[config.mk]
export PLATFORM = ihp-sg13g2
export DESIGN_NAME = serial_subtractor
export DESIGN_NICKNAME = d
export VERILOG_FILES = /design/src/rtl/serial_subtractor.sv
export SDC_FILE = /design/constraint.sdc
export NUM_CORES = 1
export LEC_CHECK = 0
export ABC_AREA = 1
export BUFFER_PORTS_ARGS = -buffer_cell sg13g2_buf_2
export CORE_UTILIZATION = 26
export CTS_CLUSTER_SIZE = 7
export DETAILED_ROUTE_END_ITERATION = 8
export SLEW_MARGIN = 20
export SYNTH_ARGS = -nofsm -noshare
export SYNTH_HDL_FRONTEND = slang
export SYNTH_SLANG_ARGS = --single-unit
[constraint.sdc]
create_clock -name clk -period 1.8 [get_ports clk]
set_clock_uncertainty 0.2 [all_clocks]
set_input_delay 0.18 -clock clk [delete_from_list [all_inputs] [get_ports clk]]
set_output_delay 0.18 -clock clk [all_outputs]
set_load 0.02 [all_outputs]
[src/rtl/serial_subtractor.sv]
// serial_subtractor
//   Bit-serial two's-complement subtractor: diff = a - b, one bit per clock,
//   LSB first, through a single full-subtractor cell and a borrow flop.
//   A start/busy/done handshake lets a controlling FSM sequence operations.
//
// Parameters
//   WIDTH       operand/result width in bits (2..32)
//
// Ports
//   clk         rising-edge clock
//   rst         synchronous, active-high reset (priority over everything)
//   start       request; sampled only while busy==0 (IDLE or DONE)
//   a, b        minuend / subtrahend, latched when start is accepted
//   busy        high while the operation is running (WIDTH cycles)
//   done        one-cycle pulse: result outputs are valid
//   diff        a - b modulo 2^WIDTH
//   borrow_out  unsigned borrow (a < b)
//   ovf         signed overflow of a - b
//   zero        diff == 0
module serial_subtractor #(
  parameter int WIDTH = 8
) (
  input  logic             clk,
  input  logic             rst,
  input  logic             start,
  input  logic [WIDTH-1:0] a,
  input  logic [WIDTH-1:0] b,
  output logic             busy,
  output logic             done,
  output logic [WIDTH-1:0] diff,
  output logic             borrow_out,
  output logic             ovf,
  output logic             zero
);

  localparam int CW = $clog2(WIDTH);

  typedef enum logic [1:0] {IDLE, RUN, DONE} state_t;

  state_t           state;
  logic [WIDTH-1:0] sa;        // minuend shift register, LSB consumed first
  logic [WIDTH-1:0] sb;        // subtrahend shift register
  logic [WIDTH-1:0] res;       // result shift register, filled from the MSB end
  logic [CW-1:0]    cnt;       // index of the bit processed at the next edge
  logic             br;        // running borrow
  logic             a_msb;     // operand sign bits kept for the overflow test,
  logic             b_msb;     // since the shift registers lose them

  // Full-subtractor cell for the current bit.
  logic             d;
  logic             br_next;
  logic [WIDTH-1:0] res_next;

  always_comb begin
    d        = sa[0] ^ sb[0] ^ br;
    br_next  = (~sa[0] & sb[0]) | (~(sa[0] ^ sb[0]) & br);
    res_next = {d, res[WIDTH-1:1]};
  end

  // NOTE: every register below is assigned with <= so all flops update from
  // the same pre-edge values; a blocking = here would chain them within a cycle.
  always_ff @(posedge clk) begin
    if (rst) begin
      state      <= IDLE;
      sa         <= '0;
      sb         <= '0;
      res        <= '0;
      cnt        <= '0;
      br         <= 1'b0;
      a_msb      <= 1'b0;
      b_msb      <= 1'b0;
      busy       <= 1'b0;
      done       <= 1'b0;
      diff       <= '0;
      borrow_out <= 1'b0;
      ovf        <= 1'b0;
      zero       <= 1'b0;
    end else begin
      case (state)
        IDLE, DONE: begin
          done <= 1'b0;
          if (start) begin
            sa    <= a;
            sb    <= b;
            a_msb <= a[WIDTH-1];
            b_msb <= b[WIDTH-1];
            br    <= 1'b0;
            cnt   <= '0;
            busy  <= 1'b1;
            state <= RUN;
          end else begin
            state <= IDLE;
          end
        end

        RUN: begin
          sa  <= sa >> 1;
          sb  <= sb >> 1;
          res <= res_next;
          br  <= br_next;
          cnt <= cnt + 1'b1;
          // Last bit: publish all results at once so no partial value is
          // ever visible on the outputs.
          if (cnt == CW'(WIDTH - 1)) begin
            diff       <= res_next;
            borrow_out <= br_next;
            ovf        <= (a_msb ^ b_msb) & (a_msb ^ d);
            zero       <= (res_next == '0);
            busy       <= 1'b0;
            done       <= 1'b1;
            state      <= DONE;
          end
        end

        default: state <= IDLE;
      endcase
    end
  end

endmodule

==> impl_metrics.py, run 1 <==
metrics = {
    "status": {
        "status": "complete, no violations",
    },
    "yosys": {
        "netlist_instances": 213,
        "synth_compound_area_frac": 0.133,
        "synth_seq_area_share": 0.603,
        "ys_top_cells_by_area": "dfrbpq_1, o21ai_1, nand2_1",
        "syn_area_mm2": 0.00357,
        "synthXorXnorAreaFrac": 0.00406,
        "muxShareOfSynthArea": 0,
        "ys_seq_elements": 44,
        "avgSynthCellArea_um2": 16.8,
        "yosys.cell_types.count": 23,
        "synth_comb_area_leader": "simple AND/OR/NAND/NOR gates",
        "synth_warnings": 1,
        "post-synth-top-area-fraction": 0.603,
        "yosys.area_share.simple": 0.195,
        "yosysTopAreaCell": "dfrbpq_1",
    },
    "floorplan": {
        "core_mm2": 0.0132,
        "die_h_um": 152,
        "rows": 30,
        "tap_cells": 0,
        "dieArea_mm2": 0.0232,
        "start_util": 0.270,
        "num_io_pins": 32,
        "die_w_um": 152,
    },
    "drt": {
        "vias_per_cell": 5.00,
        "drt_wl_total_mm": 6.05,
        "ant_nets": 0,
        "drt_iter0_markers": 54,
        "wl_per_cell_um": 18.8,
        "drc": 0,
        "firstDrtPassIters": 4,
        "num_vias": 1611,
    },
    "critical_path": {
        "critPathMaxStageDelay_ns": 0.22,
        "crit_slowest_cell": "nor2b_2",
        "arrival_ns": 1.27,
        "start_kind": "flop",
        "critical_path.max_fanout": 7,
        "startpoint": "state[0]$_SDFFE_PP0P_",
        "setup.worst_path.class": "flop to flop",
        "end_kind": "flop",
        "reg2reg_from": "state[0]$_SDFFE_PP0P_",
        "cp.required_ns": 1.70,
        "cp_cell_sequence": "nor2b_2 > nor2_2 > inv_1 > buf_1 > nor2_1 > nor3_1",
    },
    "placement": {
        "gp_congestion": 0.478,
        "dpl-instance-area_mm2": 0.00417,
        "dp_hpwl_mm": 4.72,
        "place_ws_ns": 0.437,
        "port_buffers": 31,
    },
    "power": {
        "ir_drop_v": 0.00457,
        "power_density_mw_per_mm2": 432,
        "p_leak_nw": 552,
    },
    "grt": {
        "antenna_found_initial": 0,
        "grt_max_degree": 9,
        "track_usage": 0.0388,
        "grt_pass1_vias": 1754,
        "grt_pass1_wl_mm": 10.2,
        "grt_overflow": 0,
    },
    "cts": {
        "cts_tree": "built",
        "numClockSinks": 44,
        "path_clk_slew_ns": 0.05,
        "cts_resized": 0,
        "numCtsBuffers": 9,
        "clk_latency_ns": 0.23,
        "root_buffer": "buf_4",
        "cts_max_path_buffers": 2,
        "htreeDepth": 3,
    },
    "layout": {
        "layout_common_cells": "dfrbpq_1, tiehi, o21ai_1",
        "antenna_cells": 0,
        "final_cell_area_mm2": 0.00462,
        "syn_to_final_growth_pct": 29.2,
        "fin_nets": 339,
        "drive_gt1_frac": 0.149,
    },
    "timing": {
        "fin_setup_tns_ns": 0,
        "rsz0062_at_grt": "false",
        "fmax_mhz": 731,
        "timing.final.crit_share": 0.760,
        "holdWs_ns": 0.0512,
        "worst_pin_slew_ns": 0.181,
        "slew_headroom": 0.928,
        "setup_ws_ns": 0.432,
        "drv_fanout": 0,
        "period_minus_slack_ns": 1.37,
        "finalHoldViolCount": 0,
        "finalSetupViolations": 0,
        "slew_viol_final": 0,
    },
    "worst_hold_path": {
        "hold_class": "primary input to flop",
        "hp-start": "start",
    },
    "flow_run": {
        "maxCapViolCount": 0,
    },
}
per-stage QoR:
step,power [mW],utilization,cells
2_1_floorplan,1.53,-,256
3_3_place_gp,1.57,0.315,291
3_5_place_dp,1.57,0.315,291
4_1_cts,2.01,0.349,322
5_1_grt,2.08,0.349,322
6_report,1.99,0.349,322
sequential cells by signal, summed over array words and instances, names as in the netlist:
register    count
diff            8
sa              8
sb              8
res             7
cnt             3
state           2
a_msb           1
b_msb           1
borrow_out      1
br              1
busy            1
done            1
ovf             1
zero            1
cell families (layout without fill, tap and decap cells):
family                 count (synthesis)  in the layout
AND/OR/NAND/NOR                       85             85
AO/OA/AOI/OAI                         51             51
flip-flops                            44             44
XOR/XNOR                               1              1
other                                  1             44
buffers and inverters                 31             97
area by class of cell:
cell class | count | area [um^2]
fillers | 898 | 8610
flip-flops and latches | 44 | 2160
multi-input cells | 137 | 1180
repair buffers | 61 | 662
tie cells | 44 | 319
inverters | 23 | 143
clock buffers | 9 | 131
clock inverters | 4 | 21.8
cell usage after synthesis, drive strengths merged:
library cell	instances
a221oi	2
inv	23
a21oi	15
xnor2	1
nand3	6
o21ai	34
and3	1
dfrbpq	44
nor2	29
nand4	1
nor3	17
nor2b	3
tiehi	1
buf	8
nand2	28
what timing repair did:
item                                   4_1_cts  5_1_grt
hold buffers                                18        0
setup buffers                                0        0
endpoints found under the hold margin       20        0
setup endpoints to repair                    0        0
layer usage:
layer,share of wire,GRT usage,wire length (um),vias up
Metal1,-,-,-,911
Metal2,0.56,0.0951,3360,688
Metal3,0.44,0.0638,2660,12
Metal4,0.0058,0,35,0
Metal5,0,0,0,-
critical path: cells and delay by family, from the launching register on:
family | cells | cell delay (ns)
DFF | 1 | 0.21
buffers and inverters | 2 | 0.32
and+or+nand+nor | 4 | 0.51
final timing paths:
path         cells past startpoint               endpoint  slack (ns)
max                              6     sa[6]$_SDFFE_PP0P_        0.43
min                              5  state[0]$_SDFFE_PP0P_        0.05
max reg2reg                      6     sa[6]$_SDFFE_PP0P_        0.43
min reg2reg                      2   diff[4]$_SDFFE_PP0P_        0.09
power by group:
group	switching (mW)	internal [mW]
Combinational	0.0967	0.0725
Sequential	0.0210	1.39
Clock	0.224	0.190
Power figures use the tool's default switching activity.
==> run 2, diff against run 1 <==
==> constraint.sdc (replaced) <==
create_clock -name clk -period 1.4 [get_ports clk]
set_clock_uncertainty 0.2 [all_clocks]
set_input_delay 0.14 -clock clk [delete_from_list [all_inputs] [get_ports clk]]
set_output_delay 0.14 -clock clk [all_outputs]
set_load 0.02 [all_outputs]
==> run 2 against run 1 <==
- count of clock-buffer cells in the layout unchanged
- sequential share of layout area decreased by 0.49 points
- hold slack improved by 0.041 ns
- critical path type unchanged
- highest routed layer unchanged
==> impl_metrics.py, run 2 (same netlist as run 1, synthesis figures left out) <==
metrics = {
    "cts": {
        "cts_max_path_buffers": 2,
        "cts_tree": "built",
        "numClockSinks": 44,
        "root_buffer": "buf_4",
        "htreeDepth": 3,
        "path_clk_slew_ns": 0.04,
        "clk_latency_ns": 0.23,
        "numCtsBuffers": 9,
    },
    "floorplan": {
        "die_h_um": 152,
        "rows": 30,
        "start_util": 0.270,
        "die_w_um": 152,
        "dieArea_mm2": 0.0232,
        "core_mm2": 0.0132,
        "tap_cells": 0,
        "num_io_pins": 32,
    },
    "timing": {
        "fin_setup_tns_ns": 0,
        "timing.final.crit_share": 0.925,
        "rsz0062_at_grt": "false",
        "period_minus_slack_ns": 1.30,
        "finalHoldViolCount": 0,
        "slew_viol_final": 0,
        "worst_pin_slew_ns": 0.170,
        "finalSetupViolations": 0,
        "slew_headroom": 0.932,
        "fmax_mhz": 772,
        "drv_fanout": 0,
    },
    "power": {
        "netSwitchingFraction": 0.171,
        "power_density_mw_per_mm2": 550,
        "combPwrFrac": 0.087,
        "p_sw_uw": 438,
        "power_frac_seq": 0.706,
        "ir_drop_v": 0.0129,
        "pwr-share-clk": 0.207,
        "p_int_mw": 2.13,
        "power_mw": 2.57,
        "p_leak_nw": 553,
    },
    "layout": {
        "layout_common_cells": "dfrbpq_1, tiehi, o21ai_1, buf_2, nand2_1",
        "fill_cells": 875,
        "drive_gt1_frac": 0.155,
        "final_cell_area_mm2": 0.00466,
        "reg_top3": "diff: 8 flops, sa: 8 flops, sb: 8 flops",
        "fin_nets": 345,
        "post-route-util": 0.353,
        "syn_to_final_growth_pct": 30.6,
        "final_cells": 328,
        "antenna_cells": 0,
    },
    "placement": {
        "dp_hpwl_mm": 4.68,
        "port_buffers": 31,
        "dpl-instance-area_mm2": 0.00419,
        "gp_congestion": 0.487,
        "placed_cells_incl_taps": 294,
    },
    "critical_path": {
        "critical_path.max_fanout": 6,
        "critPathMaxStageDelay_ns": 0.37,
        "crit_slowest_cell": "dlygate4sd3_1",
        "start_kind": "flop",
        "cp_cell_sequence": "nor2_2 > inv_1 > buf_2 > nand2_1 > a21oi_1 > dlygate4sd3_1",
        "end_kind": "flop",
        "setup.worst_path.class": "flop to flop",
        "arrival_ns": 1.21,
        "cp.required_ns": 1.32,
    },
    "drt": {
        "vias_per_cell": 4.75,
        "wl_per_cell_um": 18.5,
        "drt_iter0_markers": 82,
        "num_vias": 1557,
        "firstDrtPassIters": 4,
        "drt_wl_total_mm": 6.08,
        "ant_nets": 0,
        "drc": 0,
    },
    "grt": {
        "track_usage": 0.0384,
        "grt_pass1_vias": 1725,
        "antenna_found_initial": 0,
        "grt_overflow": 0,
        "grt_pass1_wl_mm": 10.1,
        "grt_max_degree": 9,
    },
    "worst_hold_path": {
        "hold_class": "flop to flop",
    },
    "flow_run": {
        "maxCapViolCount": 0,
    },
    "status": {
        "status": "complete, no violations",
    },
}
-- run 2: changes by cell type in the layout (fill, tap and decap cells not counted), sizes merged --
cell,delta
buf,+6
-- run 2: power groups by stage --
stage	registers, mW	clock network [mW]	logic [mW]
3_5_place_dp	1.83	0	0.190
3_3_place_gp	1.83	0	0.187
4_1_cts	1.81	0.548	0.221
6_report	1.81	0.531	0.224
2_1_floorplan	1.83	0	0.137
5_1_grt	1.81	0.603	0.258
-- run 2: final cells by class --
class | instances | area, um^2 | share of cell area
clock buffers | 9 | 131 | 0.0280
tie cells | 44 | 319 | 0.0685
clock inverters | 4 | 21.8 | 0.00467
multi-input cells | 137 | 1180 | 0.254
inverters | 23 | 143 | 0.0307
repair buffers | 67 | 711 | 0.152
flip-flops and latches | 44 | 2160 | 0.462
-- run 2: through the flow --
stage / setup slack [ns] / hold WS (ns)
2_1_floorplan: 0.287 / 0.0497
4_1_cts: 0.0546 / 0.0974
3_5_place_dp: 0.100 / 0.0830
3_3_place_gp: 0.137 / 0.0793
6_report: 0.104 / 0.0925
5_1_grt: 0.00568 / 0.113
-- run 2: worst max-delay path, delay by kind of cell, from the launching register on --
kind	cells	cell delay, ns
buf+inv	3	0.57
simple gates	2	0.16
compound gates	1	0.05
flops	1	0.20
-- run 2: layer usage --
| layer | vias up | track usage | wire (um) |
|---|---|---|---|
| Metal5 | - | 0 | 0 |
| Metal4 | 0 | 0 | 25 |
| Metal3 | 10 | 0.0632 | 2650 |
| Metal2 | 624 | 0.0939 | 3400 |
| Metal1 | 923 | - | - |
-- run 2: worst paths after layout --
check / start / endpoint / slack [ns] / depth (start not counted)
worst max-delay path: state[0]$_SDFFE_PP0P_ / b_msb$_SDFFE_PP0P_ / 0.10 / 6
worst min-delay path: diff[6]$_SDFFE_PP0P_ / diff[6]$_SDFFE_PP0P_ / 0.09 / 2
worst max register to register: state[0]$_SDFFE_PP0P_ / b_msb$_SDFFE_PP0P_ / 0.10 / 6
worst min register to register: diff[6]$_SDFFE_PP0P_ / diff[6]$_SDFFE_PP0P_ / 0.09 / 2
-- run 2: timing repair --
action | 4_1_cts | 5_1_grt
setup buffers | 0 | 3
hold buffers | 18 | 0
endpoints found under the hold margin | 20 | 0
resized for setup | 0 | 2
setup endpoints to repair | 0 | 7
==> run 3, diff against run 2 <==
--- a/config.mk
+++ b/config.mk
@@ -7,9 +7,12 @@
 export LEC_CHECK = 0
 export ABC_AREA = 1
 export BUFFER_PORTS_ARGS = -buffer_cell sg13g2_buf_2
+export CELL_PAD_IN_SITES_DETAIL_PLACEMENT = 0
+export CELL_PAD_IN_SITES_GLOBAL_PLACEMENT = 2
 export CORE_UTILIZATION = 26
 export CTS_CLUSTER_SIZE = 7
 export DETAILED_ROUTE_END_ITERATION = 8
+export PLACE_DENSITY_LB_ADDON = 0.1
 export SLEW_MARGIN = 20
 export SYNTH_ARGS = -nofsm -noshare
 export SYNTH_HDL_FRONTEND = slang
==> run 3 against run 2 <==
- critical path depth down 1
- highest routed layer unchanged
- critical endpoint is now a_msb$_SDFFE_PP0P_
- critical path type unchanged
- total power rose by 0.43%
- flip-flop and latch count unchanged
==> impl_metrics.py, run 3 (same netlist as run 1, synthesis figures left out) <==
metrics = {
    "drt": {
        "wl_metal3_mm": 3.01,
        "top_layer": "Metal4",
        "vias_per_cell": 4.91,
        "wl_per_cell_um": 20.4,
        "num_vias": 1609,
        "drt_wl_total_mm": 6.68,
        "ant_nets": 0,
        "dr_wl_metal4_um": 108,
        "drc": 0,
        "drt_iter0_markers": 55,
        "firstDrtPassIters": 4,
        "wirelength_metal2_mm": 3.56,
    },
    "critical_path": {
        "cp.required_ns": 1.31,
        "start_kind": "flop",
        "critical_path.max_fanout": 6,
        "arrival_ns": 1.22,
        "r2r.worst_path.cells": 5,
        "setup.worst_path.class": "flop to flop",
        "end_kind": "flop",
    },
    "layout": {
        "post-route-util": 0.354,
        "layout_common_cells": "dfrbpq_1, tiehi, o21ai_1, buf_2, nand2_1",
        "reg_top3": "diff: 8 flops, sa: 8 flops, sb: 8 flops",
        "syn_to_final_growth_pct": 31.0,
        "antenna_cells": 0,
        "final_cell_area_mm2": 0.00468,
        "drive_gt1_frac": 0.159,
        "final_cells": 328,
        "fin_nets": 345,
        "fill_cells": 896,
    },
    "placement": {
        "port_buffers": 31,
        "gp_congestion": 0.472,
        "dp_hpwl_mm": 5.07,
        "dpl-instance-area_mm2": 0.00421,
        "placed_cells_incl_taps": 296,
        "place_ws_ns": 0.0947,
    },
    "timing": {
        "rsz0062_at_grt": "false",
        "fmax_mhz": 768,
        "timing.final.crit_share": 0.931,
        "drv_fanout": 0,
        "period_minus_slack_ns": 1.30,
        "holdWs_ns": 0.0889,
        "finalSetupViolations": 0,
        "slew_viol_final": 0,
        "setup_ws_ns": 0.0973,
        "slew_headroom": 0.927,
        "fin_setup_tns_ns": 0,
        "worst_pin_slew_ns": 0.183,
        "finalHoldViolCount": 0,
    },
    "grt": {
        "grt_pass1_vias": 1733,
        "grt_max_degree": 9,
        "grt_pass1_wl_mm": 11.1,
        "grt_overflow": 0,
        "antenna_found_initial": 0,
        "track_usage": 0.0432,
    },
    "cts": {
        "htreeDepth": 3,
        "clk_latency_ns": 0.23,
        "root_buffer": "buf_4",
        "numClockSinks": 44,
        "numCtsBuffers": 9,
        "cts_max_path_buffers": 2,
        "path_clk_slew_ns": 0.05,
        "cts_tree": "built",
    },
    "power": {
        "power_mw": 2.58,
        "p_leak_nw": 548,
        "ir_drop_v": 0.00542,
        "power_density_mw_per_mm2": 551,
    },
    "status": {
        "status": "complete, no violations",
    },
    "worst_hold_path": {
        "hold_depth": 2,
        "hold_class": "flop to flop",
    },
    "floorplan": {
        "rows": 30,
        "tap_cells": 0,
        "die_w_um": 152,
        "die_h_um": 152,
        "num_io_pins": 32,
        "dieArea_mm2": 0.0232,
        "start_util": 0.270,
        "core_mm2": 0.0132,
    },
    "flow_run": {
        "maxCapViolCount": 0,
    },
}
[run 3: worst paths after layout]
path / startpoint / slack, ns / end
worst max-delay path: state[0]$_SDFFE_PP0P_ / 0.1 / a_msb$_SDFFE_PP0P_
worst min-delay path: diff[4]$_SDFFE_PP0P_ / 0.09 / diff[4]$_SDFFE_PP0P_
worst max register to register: state[0]$_SDFFE_PP0P_ / 0.1 / a_msb$_SDFFE_PP0P_
worst min register to register: diff[4]$_SDFFE_PP0P_ / 0.09 / diff[4]$_SDFFE_PP0P_
[run 3: per-layer routing]
| layer | up-vias | track usage |
|---|---|---|
| Metal2 | 677 | 0.109 |
| Metal3 | 12 | 0.0687 |
| Metal5 | - | 0 |
| Metal4 | 0 | 0 |
| Metal1 | 920 | - |
[run 3: worst max-delay path: stages, from the launching register on]
cell	delay [ns]
dfrbpq_1	0.20
nor2_2	0.11
buf_2	0.14
nand2_1	0.09
a21oi_1	0.08
dlygate4sd3_1	0.37
[run 3: report_power, final]
| group | switching [mW] | internal (mW) | total [mW] |
|---|---|---|---|
| combinational | 0.132 | 0.103 | 0.234 |
| sequential | 0.0275 | 1.78 | 1.81 |
| clock | 0.286 | 0.245 | 0.532 |
[run 3: cell type report]
cell class	instances	area [um^2]	share of cell area
clock inverter	4	21.8	0.00465
tie	44	319	0.0682
sequential	44	2160	0.460
timing repair buffer	67	728	0.155
clock buffer	9	131	0.0279
multi-input combinational	137	1180	0.253
inverter	23	143	0.0306
[run 3: timing repair]
item	CTS	global route
setup buffers	0	1
hold endpoints to repair	20	0
endpoints found under the setup margin	0	6
gates resized for setup	0	2
hold buffers	18	0
